<file path="src/rtl/mult_pkg.sv">
// Shared widths, FSM encoding and iteration bound for the shift-add multiplier.
package mult_pkg;
  localparam int N_BITS = 5;
  localparam int P_BITS = 10;

  typedef enum logic [1:0] {
    IDLE = 2'd0,
    CALC = 2'd1,
    DONE = 2'd2
  } state_e;

  localparam logic [2:0] ITER_LAST = 3'd4;
endpackage

</file>
<file path="src/rtl/fiveBitAdder.sv">
// Five-bit combinational ripple-carry adder.
module fiveBitAdder
  import mult_pkg::*;
(
  output logic [N_BITS-1:0] sum,
  output logic              carry_out,
  input  logic [N_BITS-1:0] a,
  input  logic [N_BITS-1:0] b,
  input  logic              carry_in
);
  logic [N_BITS:0] c;

  assign c[0] = carry_in;

  for (genvar i = 0; i < N_BITS; i++) begin : g_fa
    assign sum[i]   = a[i] ^ b[i] ^ c[i];
    assign c[i+1]   = (a[i] & b[i]) | (c[i] & (a[i] ^ b[i]));
  end

  assign carry_out = c[N_BITS];
endmodule

</file>
<file path="src/rtl/shift_add_multiplier.sv">
// Sequential 5x5 unsigned multiplier: one add-and-shift per cycle through
// the ripple adder, start/busy/done handshake, registered 10-bit product.
module shift_add_multiplier
  import mult_pkg::*;
(
  input  logic              clk,
  input  logic              reset,
  input  logic              start,
  input  logic [N_BITS-1:0] multiplicand,
  input  logic [N_BITS-1:0] multiplier,
  output logic [P_BITS-1:0] product,
  output logic              busy,
  output logic              done
);
  state_e            state_q, state_d;
  logic [N_BITS-1:0] acc_q, acc_d;
  logic [N_BITS-1:0] q_q, q_d;
  logic [N_BITS-1:0] m_q, m_d;
  logic [2:0]        cnt_q, cnt_d;
  logic [P_BITS-1:0] product_q, product_d;

  logic [N_BITS-1:0] add_b;
  logic [N_BITS-1:0] add_s;
  logic              add_c;
  logic [P_BITS-1:0] shifted;

  // Partial-product add: acc + (q[0] ? m : 0); carry kept as the new acc MSB.
  assign add_b = q_q[0] ? m_q : '0;

  fiveBitAdder u_add (
    .sum       (add_s),
    .carry_out (add_c),
    .a         (acc_q),
    .b         (add_b),
    .carry_in  (1'b0)
  );

  assign shifted = {add_c, add_s, q_q[N_BITS-1:1]};

  // Next-state: operand capture on accepted start, add/shift iterations in CALC.
  always_comb begin
    state_d   = state_q;
    acc_d     = acc_q;
    q_d       = q_q;
    m_d       = m_q;
    cnt_d     = cnt_q;
    product_d = product_q;
    unique case (state_q)
      IDLE, DONE: begin
        if (start) begin
          m_d     = multiplicand;
          q_d     = multiplier;
          acc_d   = '0;
          cnt_d   = '0;
          state_d = CALC;
        end else begin
          state_d = IDLE;
        end
      end
      CALC: begin
        {acc_d, q_d} = shifted;
        cnt_d        = cnt_q + 3'd1;
        if (cnt_q == ITER_LAST) begin
          product_d = shifted;
          state_d   = DONE;
        end
      end
      default: state_d = IDLE;
    endcase
  end

  // State and datapath registers; reset discards any multiply in flight.
  always_ff @(posedge clk or posedge reset) begin
    if (reset) begin
      state_q   <= IDLE;
      acc_q     <= '0;
      q_q       <= '0;
      m_q       <= '0;
      cnt_q     <= '0;
      product_q <= '0;
    end else begin
      state_q   <= state_d;
      acc_q     <= acc_d;
      q_q       <= q_d;
      m_q       <= m_d;
      cnt_q     <= cnt_d;
      product_q <= product_d;
    end
  end

  assign product = product_q;
  assign busy    = (state_q == CALC);
  assign done    = (state_q == DONE);
endmodule

</file>
<file path="config.mk">
export PLATFORM = asap7
export DESIGN_NAME = shift_add_multiplier
export DESIGN_NICKNAME = d
export VERILOG_FILES = /design/src/rtl/mult_pkg.sv /design/src/rtl/fiveBitAdder.sv /design/src/rtl/shift_add_multiplier.sv
export SDC_FILE = /design/constraint.sdc
export NUM_CORES = 1
export LEC_CHECK = 0
export ABC_AREA = 1
export ABC_CLOCK_PERIOD_IN_PS = 840
export BUFFER_PORTS_ARGS = -buffer_cell BUFx2_ASAP7_75t_R
export CORE_ASPECT_RATIO = 0.7
export CORE_UTILIZATION = 60
export CORNER = TC
export DETAILED_ROUTE_END_ITERATION = 7
export PLACE_DENSITY = 0.81
export SYNTH_ARGS = -nofsm -noshare
export SYNTH_HDL_FRONTEND = slang
export SYNTH_SLANG_ARGS = --single-unit
</file>
<file path="constraint.sdc">
# times in ps, capacitances in fF
create_clock -name clk -period 840 [get_ports clk]
set_input_delay 126 -clock clk [delete_from_list [all_inputs] [get_ports clk]]
set_output_delay 126 -clock clk [all_outputs]
set_load 10 [all_outputs]
</file>
Yosys cells after proc, flatten, opt, wreduce, memory -nomap -nowiden
Index checks and enable logic that the tools add are counted.

word-level totals
  register bits after elaboration = 30
  input port bits = 13
  output and inout bits = 12
  word-level logic and storage cells = 50

cells by class
  add/sub/neg operators = 1
  eq/ne operators = 5
  multiplexer cells = 10
  bitwise operators = 22
  reductions and logical operators = 6

operator list
  operator                                               count
  one-hot mux 5 bit (2 select lines)                     2
  2-to-1 mux 5 bit                                       3
  AND 1 bit                                              9
  XOR 1 bit                                              9
  one-hot mux 3 bit (2 select lines)                     1
  AND reduction 2 bit                                    3
  OR 1 bit                                               4
  one-hot mux 2 bit (2 select lines)                     1
  adder 3 x 1 -> 3 bit, second input constant            1
  == test 3 bit, second input constant                   1
  2-to-1 mux 3 bit                                       1
  == test 2 x 1 -> 1 bit, second input constant          1
  == test 2 bit, second input constant                   1
  logical NOT 2 bit                                      1
  2-to-1 mux 2 bit                                       1
  inequality test 2 x 1 -> 1 bit, second input constant  1
  inequality test 2 bit, second input constant           1
  nonzero test 2 bit                                     1
  OR reduction 2 bit                                     1
  2-to-1 mux 1 bit                                       1

Logic depth before layout (Yosys ltp)
Gate-level depths: netlist of the first run.

  depth in word-level cells = 11
  mapped depth = 11
  depth with buffers taken out = 10

Cells and area by module
Synthesis of the first run repeated with hierarchy kept, for this count alone.

second synthesis, totals
  cell total of the unflattened synthesis = 167
  area, all modules = 25.413 sq um

by module, submodules not included
  module                times used  cells each  area an instance (sq um)  sequential area each (sq um)
  shift_add_multiplier  1           152         23.663                    11.372
  fiveBitAdder          1           15          1.750                     0.000

Worst setup path after synthesis of the first run
OpenSTA, ideal clock, no wires.

  path kind = reg-to-reg
  start point = register q_q[0]
  end point = register acc_q[3]
  library setup time = 28.2 ps
  data arrival time = 315.3 ps
  data required time = 811.8 ps
  path slack = 496.4 ps
  stages on the path, launching flop included = 12
  path buffers = 1
  clock period less this slack = 343.6 ps
  path through = DFFASRHQNx1 -> BUFx2 -> NOR2x1 -> AND2x2 -> FAx1 -> INVx1 -> FAx1 -> INVx1 -> FAx1 -> FAx1 -> INVx1 -> OAI22x1

on the way
  longest elaborated chain between the ends = 10
  elaborated cells on any way between the ends = 17
  those cells by class = mux: 2; bitwise: 15

ends and longest elaborated chain
  item                                           RTL line                    RTL
  start: declaration                             shift_add_multiplier.sv:17  logic [N_BITS-1:0] q_q, q_d;
  start signal: assignment                       shift_add_multiplier.sv:84  q_q <= q_d;
  2-to-1 mux 5 bit (*)                           shift_add_multiplier.sv:28  assign add_b = q_q[0] ? m_q : '0;
  AND 1 bit / XOR 1 bit (equally long branches)  fiveBitAdder.sv:17          assign c[i+1] = (a[i] & b[i]) | (c[i] & (a[i] ^ b[i]));
  AND 1 bit                                      fiveBitAdder.sv:17
  OR 1 bit                                       fiveBitAdder.sv:17
  AND 1 bit                                      fiveBitAdder.sv:17
  OR 1 bit                                       fiveBitAdder.sv:17
  AND 1 bit                                      fiveBitAdder.sv:17
  OR 1 bit                                       fiveBitAdder.sv:17
  XOR 1 bit (*)                                  fiveBitAdder.sv:16          assign sum[i] = a[i] ^ b[i] ^ c[i];
  via add_s[4]                                   shift_add_multiplier.sv:23  logic [N_BITS-1:0] add_s;
  one-hot mux 5 bit (2 select lines) (*)         shift_add_multiplier.sv:48  unique case (state_q)
  end signal: assignment                         shift_add_multiplier.sv:76  acc_q <= '0;
  end signal: assignment                         shift_add_multiplier.sv:83  acc_q <= acc_d;
  end: declaration                               shift_add_multiplier.sv:16  logic [N_BITS-1:0] acc_q, acc_d;

The timed path passes the listed nets; every way through them passes the cells marked *.
A chain may end at the register's enable or synchronous reset.

Worst setup path in the final report of the first run
  start point = register state_q[0]
  end point = output port busy

on the way
  longest elaborated chain between the ends = 1

ends and longest elaborated chain
  item                      RTL line                    RTL
  start: declaration        shift_add_multiplier.sv:15  state_e state_q, state_d;
  start signal: assignment  shift_add_multiplier.sv:82  state_q <= state_d;
  == test 2 x 1 -> 1 bit    shift_add_multiplier.sv:92  assign busy = (state_q == CALC);
  end: declaration          shift_add_multiplier.sv:12  output logic busy,

Every way passes these cells.

==> reports/metrics.yaml, run 1 <==
status:
  outcome: "complete, no violations"
sta:
  min_period_over_period: 0.471
  skew_ps: 3.79
  unrepaired_setup_endpoints_after_global_routing: "false"
  setup_viol: 0
  timing.final.crit_period_ps: 395
  slew_viol_final: 0
  timing_hold_violations_final: 0
  slew_headroom: 0.212
  worst-slew-pin-transition_ps: 252
  setup_total_negative_slack_ps: 0
  maximum_operating_frequency_ghz: 2.53
power_and_ir_drop:
  pwr-share-seq: 0.343
  leakage_nw: 15.5
  power_switching_uw: 119
  p_sw_frac: 0.501
  p_int_uw: 119
  power.ir.vdd_worst_mv: 1.98
  clockPowerShare: 0.125
  total_power_per_unit_cell_area_nw_per_um2: 8890
  comb_power_share: 0.531
floorplan:
  core-area_um2: 35.4
  die_area_um2: 66.5
  die_w_um: 9.33
  placement_rows: 18
  die_height_um: 7.13
  initial_utilization: 0.637
  io_pins: 25
setup_path:
  timing.critical_path.from_type: "flip-flop"
  worstPathRequired_ps: 714
  slowest_stage: "DFFASRHQNx1"
  critical_path_end_type: "output port"
  crit_fanout: 11
  rr_worst_depth: 10
  worstPathCellList: "NOR2x1 -> BUFx2"
  criticalPathCategory: "flip-flop to output port"
  slowest_delay_ps: 88
  timing.critical_path.arrival_ps: 269
  worst_reg2reg_setup_slack_ps: 468
clock_network:
  cts_hold_buffers: 0
  cts.repair.resized: 0
  clk_pin_slew_ps: 27
  tritoncts_clock_tree: "built"
  cts_setup_buffers: 0
  worst_skew_pair.late_latency_ps: 50
  cts-root-to-sink-buffers: 2
  clk_root_buf: "BUFx2"
  clock_tree.htree_level_count: 2
  clock-sinks: 30
  cts-buffers-inserted: 5
final_layout:
  antenna_cells_inserted: 0
  finalNonFillerCells: 236
  filler_cell_count: 180
  area_growth_syn_to_layout_pct: 18.9
  finish.net_count: 216
  area.sequential_um2: 11.4
  post_route_cells_drive_above_1_share: 0.205
  multi_input_comb_area_um2: 9.27
yosys:
  synth.distinct_cells: 25
  synth_largest_type_area_fraction: 0.504
  synth-seq-cells: 30
  netlist_area_um2: 22.6
  syn_area_per_cell_um2: 0.156
  ys_warn_count: 1
  synth_top_area_cell: "DFFASRHQNx1"
  share_of_the_yosys_chip_area_belonging_to_registers: 0.504
  netlist_top_cells_area: "DFFASRHQNx1, OAI21x1, NOR2x1"
  synthesis.instances: 145
min_path:
  min_delay_path_depth: 1
  min_path_type: "flip-flop to flip-flop"
global_route:
  grt_start_max_net_pins: 31
  first_pass_grt_wire_length_um: 610
  first_global_vias: 1328
  globalRouteOverflowTotal: 0
  groute.usage.overall: 0.0734
route:
  route.detailed.vias_per_inst: 5.87
  drt_pre_antenna_iters: 3
  dr_total_vias: 1386
  drt.antenna.violating_nets: 0
  detail_route.wl_per_cell_um: 1.48
  routed_wl_um: 349
  dr.first_iter.drc_count: 7
  number_of_remaining_drc_errors: 0
place:
  io_buffers: 24
  hpwl_um: 274
  dp_cells: 228
  place.gp.congestion: 0.502
run:
  cap_violations: 0
routing by layer:
layer,global-route usage,wire (um),vias up
M7,0,0,-
M2,0.165,127,765
M1,-,-,528
M5,0.0246,10,0
M4,0.0330,39,17
M6,0,0,0
M3,0.139,171,76
cell families (layout without fill, tap and decap cells):
group / after synthesis / in the layout / share of synthesized area
and+or+nand+nor: 33 / 33 / 0.148
adders and majority gates: 4 / 4 / 0.0362
buffers and inverters: 34 / 60 / 0.0833
DFF: 30 / 30 / 0.504
other: 1 / 30 / 0.00194
AOI/OAI and AO/OA: 43 / 43 / 0.227
critical path, delay by kind of cell, from the launching register on:
kind,cells,cell delay (ps)
simple gates,1,72
buf+inv,1,58
flops,1,88
Yosys cell counts:
library cell	count
TIEHIx1	1
AOI22x1	5
FAx1	4
DFFASRHQNx1	30
AND2x2	2
INVx3	1
OAI21x1	25
OR3x1	1
AOI21x1	1
OAI22x1	5
BUFx3	3
BUFx2	1
NAND2x2	2
OR2x2	1
OA21x2	1
AO21x1	6
NOR2x1	15
NOR3x1	1
INVx1	27
NAND3x1	2
NOR2x2	1
BUFx6f	2
NAND2x1	5
AND3x1	2
AND2x4	1
per-stage QoR:
step                      power, mW  setup slack [ps]  hold slack, ps  instance area [um^2]  utilization
after global routing          0.247               436            55.8                  26.8        0.757
after global placement        0.208               483            55.7                  26.0        0.734
after CTS                     0.240               445            54.5                  26.8        0.757
after detailed placement      0.211               470            55.9                  26.0        0.734
after floorplan               0.199               496            54.1                  23.8            -
final                         0.238               445            54.4                  26.8        0.757
registers in the layout (all words and copies together), names as in the netlist:
signal / flops
state_q: 2
product: 10
m_q: 5
q_q: 5
acc_q: 5
cnt_q: 3
layout by cell type (no fill, tap or decap), types with 2 or more instances in the layout:
| master | instances |
|---|---|
| AND2x2 | 2 |
| AND3x1 | 2 |
| AO21x1 | 6 |
| AOI22x1 | 5 |
| BUFx2 | 30 |
| DFFASRHQNx1 | 30 |
| FAx1 | 4 |
| INVx1 | 27 |
| NAND2x1 | 5 |
| NAND2x2 | 2 |
| NAND3x1 | 2 |
| NOR2x1 | 15 |
| OAI21x1 | 25 |
| OAI22x1 | 5 |
| TIEHIx1 | 30 |
power groups by stage:
stage                     Combinational [mW]  Clock (mW)  Sequential [mW]
final                                  0.127      0.0299           0.0819
after global routing                   0.133      0.0315           0.0832
after CTS                              0.128      0.0303           0.0819
after detailed placement               0.127           0           0.0832
after global placement                 0.126           0           0.0826
after floorplan                        0.120           0           0.0795
cell type report:
type                    instances  share of cell area
multi-input cells              80               0.346
inverters                      28              0.0467
well taps                      36              0.0391
repair buffers                 24              0.0652
flip-flops and latches         30               0.424
clock buffers                   8              0.0304
tie cells                      30              0.0489
final timing paths:
kind,from,to
setup / recovery,state_q[0]$_DFFE_PP0P_,busy
hold / removal,q_q[4]$_DFFE_PP0P_,product[3]$_DFFE_PP0P_
setup reg to reg,q_q[0]$_DFFE_PP0P_,acc_q[3]$_DFFE_PP0P_
hold reg to reg,q_q[4]$_DFFE_PP0P_,product[3]$_DFFE_PP0P_
max in group asynchronous,reset,m_q[1]$_DFFE_PP0P_
min in group asynchronous,reset,product[3]$_DFFE_PP0P_
Note: power is estimated with default switching activity, not from simulation.
==> inputs of run 2 (changes only) <==
--- a/config.mk
+++ b/config.mk
@@ -6,13 +6,13 @@
 export NUM_CORES = 1
 export LEC_CHECK = 0
 export ABC_AREA = 1
-export ABC_CLOCK_PERIOD_IN_PS = 840
+export ABC_CLOCK_PERIOD_IN_PS = 330
 export BUFFER_PORTS_ARGS = -buffer_cell BUFx2_ASAP7_75t_R
 export CORE_ASPECT_RATIO = 0.7
-export CORE_UTILIZATION = 60
+export CORE_UTILIZATION = 51
 export CORNER = TC
 export DETAILED_ROUTE_END_ITERATION = 7
-export PLACE_DENSITY = 0.81
+export PLACE_DENSITY = 0.73
 export SYNTH_ARGS = -nofsm -noshare
 export SYNTH_HDL_FRONTEND = slang
 export SYNTH_SLANG_ARGS = --single-unit
==> constraint.sdc (replaced) <==
# times in ps, capacitances in fF
create_clock -name clk -period 330 [get_ports clk]
set_input_delay 49.5 -clock clk [delete_from_list [all_inputs] [get_ports clk]]
set_output_delay 49.5 -clock clk [all_outputs]
set_load 10 [all_outputs]
==> run 2 against run 1 <==
Critical path depth increased by 8. Global-route usage decreased by 0.58 points. Sequential share of layout area decreased by 1.6 points. First-iteration DRC count increased by 100%. Setup slack got worse by 440 ps. Total power increased to 2.7 times the previous value. Combinational power increased to 2.8 times the previous value. Non-clock buffer count increased by 10. Critical path type is now flip-flop to flip-flop. Largest power group unchanged.
==> reports/metrics.yaml, run 2 (synthesized netlist as in run 1, its figures left out) <==
clock_network:
  clock_tree.htree_level_count: 2  # unchanged
  clk_pin_slew_ps: 32  # was 27 ps
  cts.repair.resized: 0  # unchanged
  cts-buffers-inserted: 5  # unchanged
  clock-sinks: 30  # unchanged
  cts_setup_buffers: 1  # was 0
  tritoncts_clock_tree: "built"  # unchanged
  clk_root_buf: "BUFx2"  # unchanged
  cts_hold_buffers: 0  # unchanged
  worst_skew_pair.late_latency_ps: 51  # was 50 ps
  cts-root-to-sink-buffers: 2  # unchanged
place:
  place.gp.congestion: 0.520  # was 0.502
  dp_cells: 240  # was 228
  io_buffers: 24  # unchanged
  hpwl_um: 284  # was 274 um
power_and_ir_drop:
  leakage_nw: 16.8  # was 15.5 nW
  power.ir.vdd_worst_mv: 5.56  # was 1.98 mV
  total_power_uw: 634  # was 238 uW
  total_power_per_unit_cell_area_nw_per_um2: 22800  # was 8890 nW/um^2
sta:
  timing_hold_violations_final: 0  # unchanged
  slew_viol_final: 0  # unchanged
  setup_total_negative_slack_ps: 0  # unchanged
  setup_viol: 0  # unchanged
  min_period_over_period: 0.985
  timing.final.crit_period_ps: 325
  unrepaired_setup_endpoints_after_global_routing: "true"  # was false
  maximum_operating_frequency_ghz: 3.08
  worst-slew-pin-transition_ps: 137  # was 252 ps
  slew_headroom: 0.573  # was 0.212
  skew_ps: 5.01  # was 3.79 ps
setup_path:
  criticalPathCategory: "flip-flop to flip-flop"  # was flip-flop to output port
  critical_path_end_type: "flip-flop"  # was output port
  crit_fanout: 3  # was 11
  timing.critical_path.arrival_ps: 355  # was 269 ps
  timing.critical_path.from_type: "flip-flop"  # unchanged
  worstPathRequired_ps: 360  # was 714 ps
status:
  outcome: "complete, no violations"  # unchanged
route:
  route.detailed.vias_per_inst: 5.68  # was 5.87
  m4WireLength_um: 36  # was 39 um
  dr.max_layer_used: "M5"  # unchanged
  dr.first_iter.drc_count: 14  # was 7
  number_of_remaining_drc_errors: 0  # unchanged
  drt.antenna.violating_nets: 0  # unchanged
  m3_routed_wl_um: 166  # was 171 um
  drt_pre_antenna_iters: 2  # was 3
  drt-m2-wl_um: 152  # was 127 um
  detail_route.wl_per_cell_um: 1.48  # about the same
  routed_wl_um: 370  # was 349 um
  dr_total_vias: 1420  # was 1,386
final_layout:
  finish.net_count: 226  # was 216
  finalNonFillerCells: 250  # was 236
  area_growth_syn_to_layout_pct: 23.4  # was 18.9%
  most_frequent_cells_in_the_layout: "DFFASRHQNx1, TIEHIx1, BUFx2"  # unchanged
  post_route_cells_drive_above_1_share: 0.243  # was 0.205
  antenna_cells_inserted: 0  # unchanged
  largest_register_ff_count: 10  # unchanged
global_route:
  first_pass_grt_wire_length_um: 648  # was 610 um
  groute.usage.overall: 0.0676  # was 0.0734
  grt_start_max_net_pins: 17  # was 31
  first_global_vias: 1382  # was 1,328
  globalRouteOverflowTotal: 0  # unchanged
floorplan:
  core-area_um2: 42.6  # was 35.4 um^2
  die_height_um: 7.57  # was 7.13 um
  die_w_um: 9.95  # was 9.33 um
  placement_rows: 20  # was 18
  initial_utilization: 0.530  # was 0.637
  io_pins: 25  # unchanged
  die_area_um2: 75.3  # was 66.5 um^2
min_path:
  min_path_type: "input pin to flip-flop"  # was flip-flop to flip-flop
run:
  cap_violations: 0  # unchanged
run 2: cell types whose count changed in the layout (fill, tap and decap cells not counted), sizes merged:
cell / previous run / this run
BUF: 32 / 41
INV: 28 / 29
run 2: worst max-delay path, stage by stage, from the launching register on:
cell	delay, ps
DFFASRHQNx1	72
NOR2x1	19
AND2x2	25
FAx1	20
INVx1	17
FAx1	23
INVx1	18
FAx1	31
FAx1	44
INVx1	21
OAI22x1	16
run 2: layer usage:
layer,vias to the layer above,track usage
M7,-,0
M6,0,0
M5,0,0.0218
M4,17,0.0291
M3,75,0.125
M2,780,0.158
M1,548,-
run 2: worst paths after layout:
| path | startpoint | slack (ps) | end | cells past startpoint |
|---|---|---|---|---|
| setup / recovery | q_q[0]$_DFFE_PP0P_ | 5 | acc_q[3]$_DFFE_PP0P_ | 10 |
| hold / removal | multiplier[1] | 13 | q_q[1]$_DFFE_PP0P_ | 3 |
| setup reg to reg | q_q[0]$_DFFE_PP0P_ | 5 | acc_q[3]$_DFFE_PP0P_ | 10 |
| hold reg to reg | q_q[4]$_DFFE_PP0P_ | 50 | product[3]$_DFFE_PP0P_ | 1 |
| max in group asynchronous | reset | 212 | cnt_q[2]$_DFFE_PP0P_ | 3 |
| min in group asynchronous | reset | 24 | product[5]$_DFFE_PP0P_ | 2 |
run 2: power breakdown:
group          internal (mW)  switching (mW)  total [mW]
clock                 0.0419          0.0384      0.0803
sequential             0.164          0.0377       0.202
combinational          0.116           0.235       0.351
run 2: cell type report:
type	instances	area, um^2
Tap cell	40	1.17
Inverter	28	1.25
Multi-Input combinational cell	80	9.27
Clock buffer	7	0.773
Fill cell	213	14.7
Sequential cell	30	11.4
Tie cell	30	1.31
Timing Repair Buffer	34	2.62
Clock inverter	1	0.0729
run 2: through the flow:
stage | setup WS [ps] | hold WS (ps) | util | instance area, um^2
3_3_place_gp | 4.39 | 55.8 | 0.630 | 26.8
4_1_cts | 1.85 | 12.6 | 0.652 | 27.8
3_5_place_dp | -1.03 | 56.9 | 0.630 | 26.8
2_1_floorplan | 0.232 | 54.1 | - | 23.9
6_report | 5.03 | 13.3 | 0.654 | 27.8
5_1_grt | -12.2 | 9.68 | 0.654 | 27.8
==> inputs of run 3 (changes only) <==
--- a/config.mk
+++ b/config.mk
@@ -13,6 +13,7 @@
 export CORNER = TC
 export DETAILED_ROUTE_END_ITERATION = 7
 export PLACE_DENSITY = 0.73
+export REMOVE_ABC_BUFFERS = 1
 export SYNTH_ARGS = -nofsm -noshare
 export SYNTH_HDL_FRONTEND = slang
 export SYNTH_SLANG_ARGS = --single-unit
==> run 3 against run 2 <==
Flip-flop and latch count did not move. Critical path type unchanged. Setup slack lost 0.25 ps. Critical path depth unchanged. Utilization fell by 0.45 points. Critical endpoint unchanged. Count of clock-buffer cells in the layout is the same. Sequential power about the same. Register-to-register slack about the same. Non-clock buffer count grew 1. First-iteration DRC count rose by 79%.
==> reports/metrics.yaml, run 3 (synthesized netlist as in run 1, its figures left out) <==
clock_network:
  clk_pin_slew_ps: 26  # was 32 ps
  clock-sinks: 30  # unchanged
  tritoncts_clock_tree: "built"  # unchanged
  cts_hold_buffers: 0  # unchanged
  clk_root_buf: "BUFx2"  # unchanged
  cts-root-to-sink-buffers: 2  # unchanged
  worst_skew_pair.late_latency_ps: 49  # was 51 ps
  cts-buffers-inserted: 5  # unchanged
  clock_tree.htree_level_count: 2  # unchanged
power_and_ir_drop:
  total_power_per_unit_cell_area_nw_per_um2: 22200  # was 22,800 nW/um^2
  power.ir.vdd_worst_mv: 5.67  # was 5.56 mV
  leakage_nw: 16.4  # was 16.8 nW
global_route:
  grt_start_max_net_pins: 18  # was 17
  first_pass_grt_wire_length_um: 610  # was 648 um
  globalRouteOverflowTotal: 0  # unchanged
  first_global_vias: 1353  # was 1,382
  groute.usage.overall: 0.0642  # was 0.0676
final_layout:
  antenna_cells_inserted: 0  # unchanged
  post_route_cells_drive_above_1_share: 0.248  # was 0.243
  filler_cell_count: 245  # was 213
  most_frequent_cells_in_the_layout: "BUFx2, DFFASRHQNx1, TIEHIx1"  # was DFFASRHQNx1, TIEHIx1, BUFx2
  largest_register_ff_count: 10  # unchanged
  area_growth_syn_to_layout_pct: 22.5  # was 23.4%
  layout.cell_area.non_filler_um2: 27.7  # was 27.8 um^2
  finish.net_count: 227  # was 226
  layout.cells.most_common: "BUFx2"
place:
  io_buffers: 24  # unchanged
  place.gp.congestion: 0.489  # was 0.520
  hpwl_um: 283  # was 284 um
  postPlaceCellArea_um2: 26.9  # was 26.8 um^2
route:
  drt-m2-wl_um: 145  # was 152 um
  drt.antenna.violating_nets: 0  # unchanged
  route.detailed.vias_per_inst: 5.77  # was 5.68
  m4WireLength_um: 41  # was 36 um
  drt_pre_antenna_iters: 2  # unchanged
  m3_routed_wl_um: 155  # was 166 um
  detail_route.wl_per_cell_um: 1.43  # was 1.48 um
  routed_wl_um: 357  # was 370 um
  dr.first_iter.drc_count: 25  # was 14
  dr_total_vias: 1443  # was 1,420
  number_of_remaining_drc_errors: 0  # unchanged
setup_path:
  critical_path_end_type: "flip-flop"  # unchanged
  timing.critical_path.arrival_ps: 354  # was 355 ps
  timing.critical_path.from_type: "flip-flop"  # unchanged
  crit_fanout: 3  # unchanged
  criticalPathCategory: "flip-flop to flip-flop"  # unchanged
  worstPathRequired_ps: 359  # was 360 ps
sta:
  min_period_over_period: 0.986  # was 0.985
  setup_viol: 0  # unchanged
  skew_ps: 3.60  # was 5.01 ps
  slew_viol_final: 0  # unchanged
  timing_hold_violations_final: 0  # unchanged
  timing.hold.ws_ps: 17.7  # was 13.3 ps
  maximum_operating_frequency_ghz: 3.07  # was 3.08 GHz
  timing.final.crit_period_ps: 325  # about the same
  worst-slew-pin-transition_ps: 126  # was 137 ps
  unrepaired_setup_endpoints_after_global_routing: "true"  # unchanged
  slew_headroom: 0.608  # was 0.573
floorplan:
  placement_rows: 20  # unchanged
  core-area_um2: 42.6  # unchanged
  die_height_um: 7.57  # unchanged
  initial_utilization: 0.530  # unchanged
  io_pins: 25  # unchanged
  die_w_um: 9.95  # unchanged
  die_area_um2: 75.3  # unchanged
min_path:
  min_path_type: "input pin to flip-flop"  # unchanged
run:
  cap_violations: 0  # unchanged
status:
  outcome: "complete, no violations"  # unchanged
-- run 3: cell types whose count changed in the layout (fill, tap and decap cells not counted) --
cell and delta:
BUFx2 +2, BUFx10 -2, NOR2x2 +1, BUFx3 +1, INVx3 -1, NOR2x1 -1
-- run 3: cell type report --
class                      count  area [um^2]  share of cell area
tie                           30         1.31              0.0474
sequential                    30         11.4               0.411
inverter                      28         1.25              0.0453
clock buffer                   7        0.510              0.0185
tap                           40         1.17              0.0422
timing repair buffer          35         2.71              0.0980
multi-input combinational     80         9.33               0.337
-- run 3: report_power, final --
| part | switching [mW] | internal, mW |
|---|---|---|
| clock | 0.0332 | 0.0213 |
| combinational | 0.237 | 0.120 |
| sequential | 0.0387 | 0.165 |
| total | 0.309 | 0.306 |
-- run 3: final timing paths --
check / startpoint / endpoint / slack, ps / cells after the start
worst min register to register: q_q[4]$_DFFE_PP0P_ / product[3]$_DFFE_PP0P_ / 56 / 1
worst max register to register: q_q[0]$_DFFE_PP0P_ / acc_q[3]$_DFFE_PP0P_ / 5 / 10
max in group asynchronous: reset / product[4]$_DFFE_PP0P_ / 219 / 3
min in group asynchronous: reset / product[3]$_DFFE_PP0P_ / 22 / 2
worst max-delay path: q_q[0]$_DFFE_PP0P_ / acc_q[3]$_DFFE_PP0P_ / 5 / 10
worst min-delay path: multiplicand[1] / m_q[1]$_DFFE_PP0P_ / 18 / 2
-- run 3: timing repair --
item / 4_1_cts / 5_1_grt
resized for setup: 1 / 0
pin swaps: 3 / 0
setup buffers: 1 / 1
setup endpoints to repair: 2 / 2
-- run 3: layer usage --
| layer | track usage | vias to the layer above | share of wire |
|---|---|---|---|
| M1 | - | 549 | - |
| M2 | 0.158 | 787 | 0.41 |
| M6 | 0 | 0 | 0 |
| M3 | 0.106 | 87 | 0.43 |
| M5 | 0.0252 | 0 | 0.039 |
| M4 | 0.0318 | 20 | 0.11 |
| M7 | 0 | - | 0 |
-- run 3: critical path: stages, from the launching register on --
cell and delay [ps]:
DFFASRHQNx1 69, NOR2x1 20, AND2x2 25, FAx1 20, INVx1 17, FAx1 22
INVx1 18, FAx1 31, FAx1 46, INVx1 21, OAI22x1 17
-- run 3: metrics by stage --
step	instances	util	TNS [ps]	setup slack [ps]	total power, mW
after floorplan	168	-	-41.2	-20.7	0.490
after global placement	241	0.632	0	0.386	0.554
after detailed placement	241	0.632	-14.2	-7.85	0.559
after CTS	249	0.648	0	1.24	0.616
after global routing	250	0.650	-26.4	-13.5	0.639
final	250	0.650	0	4.78	0.615
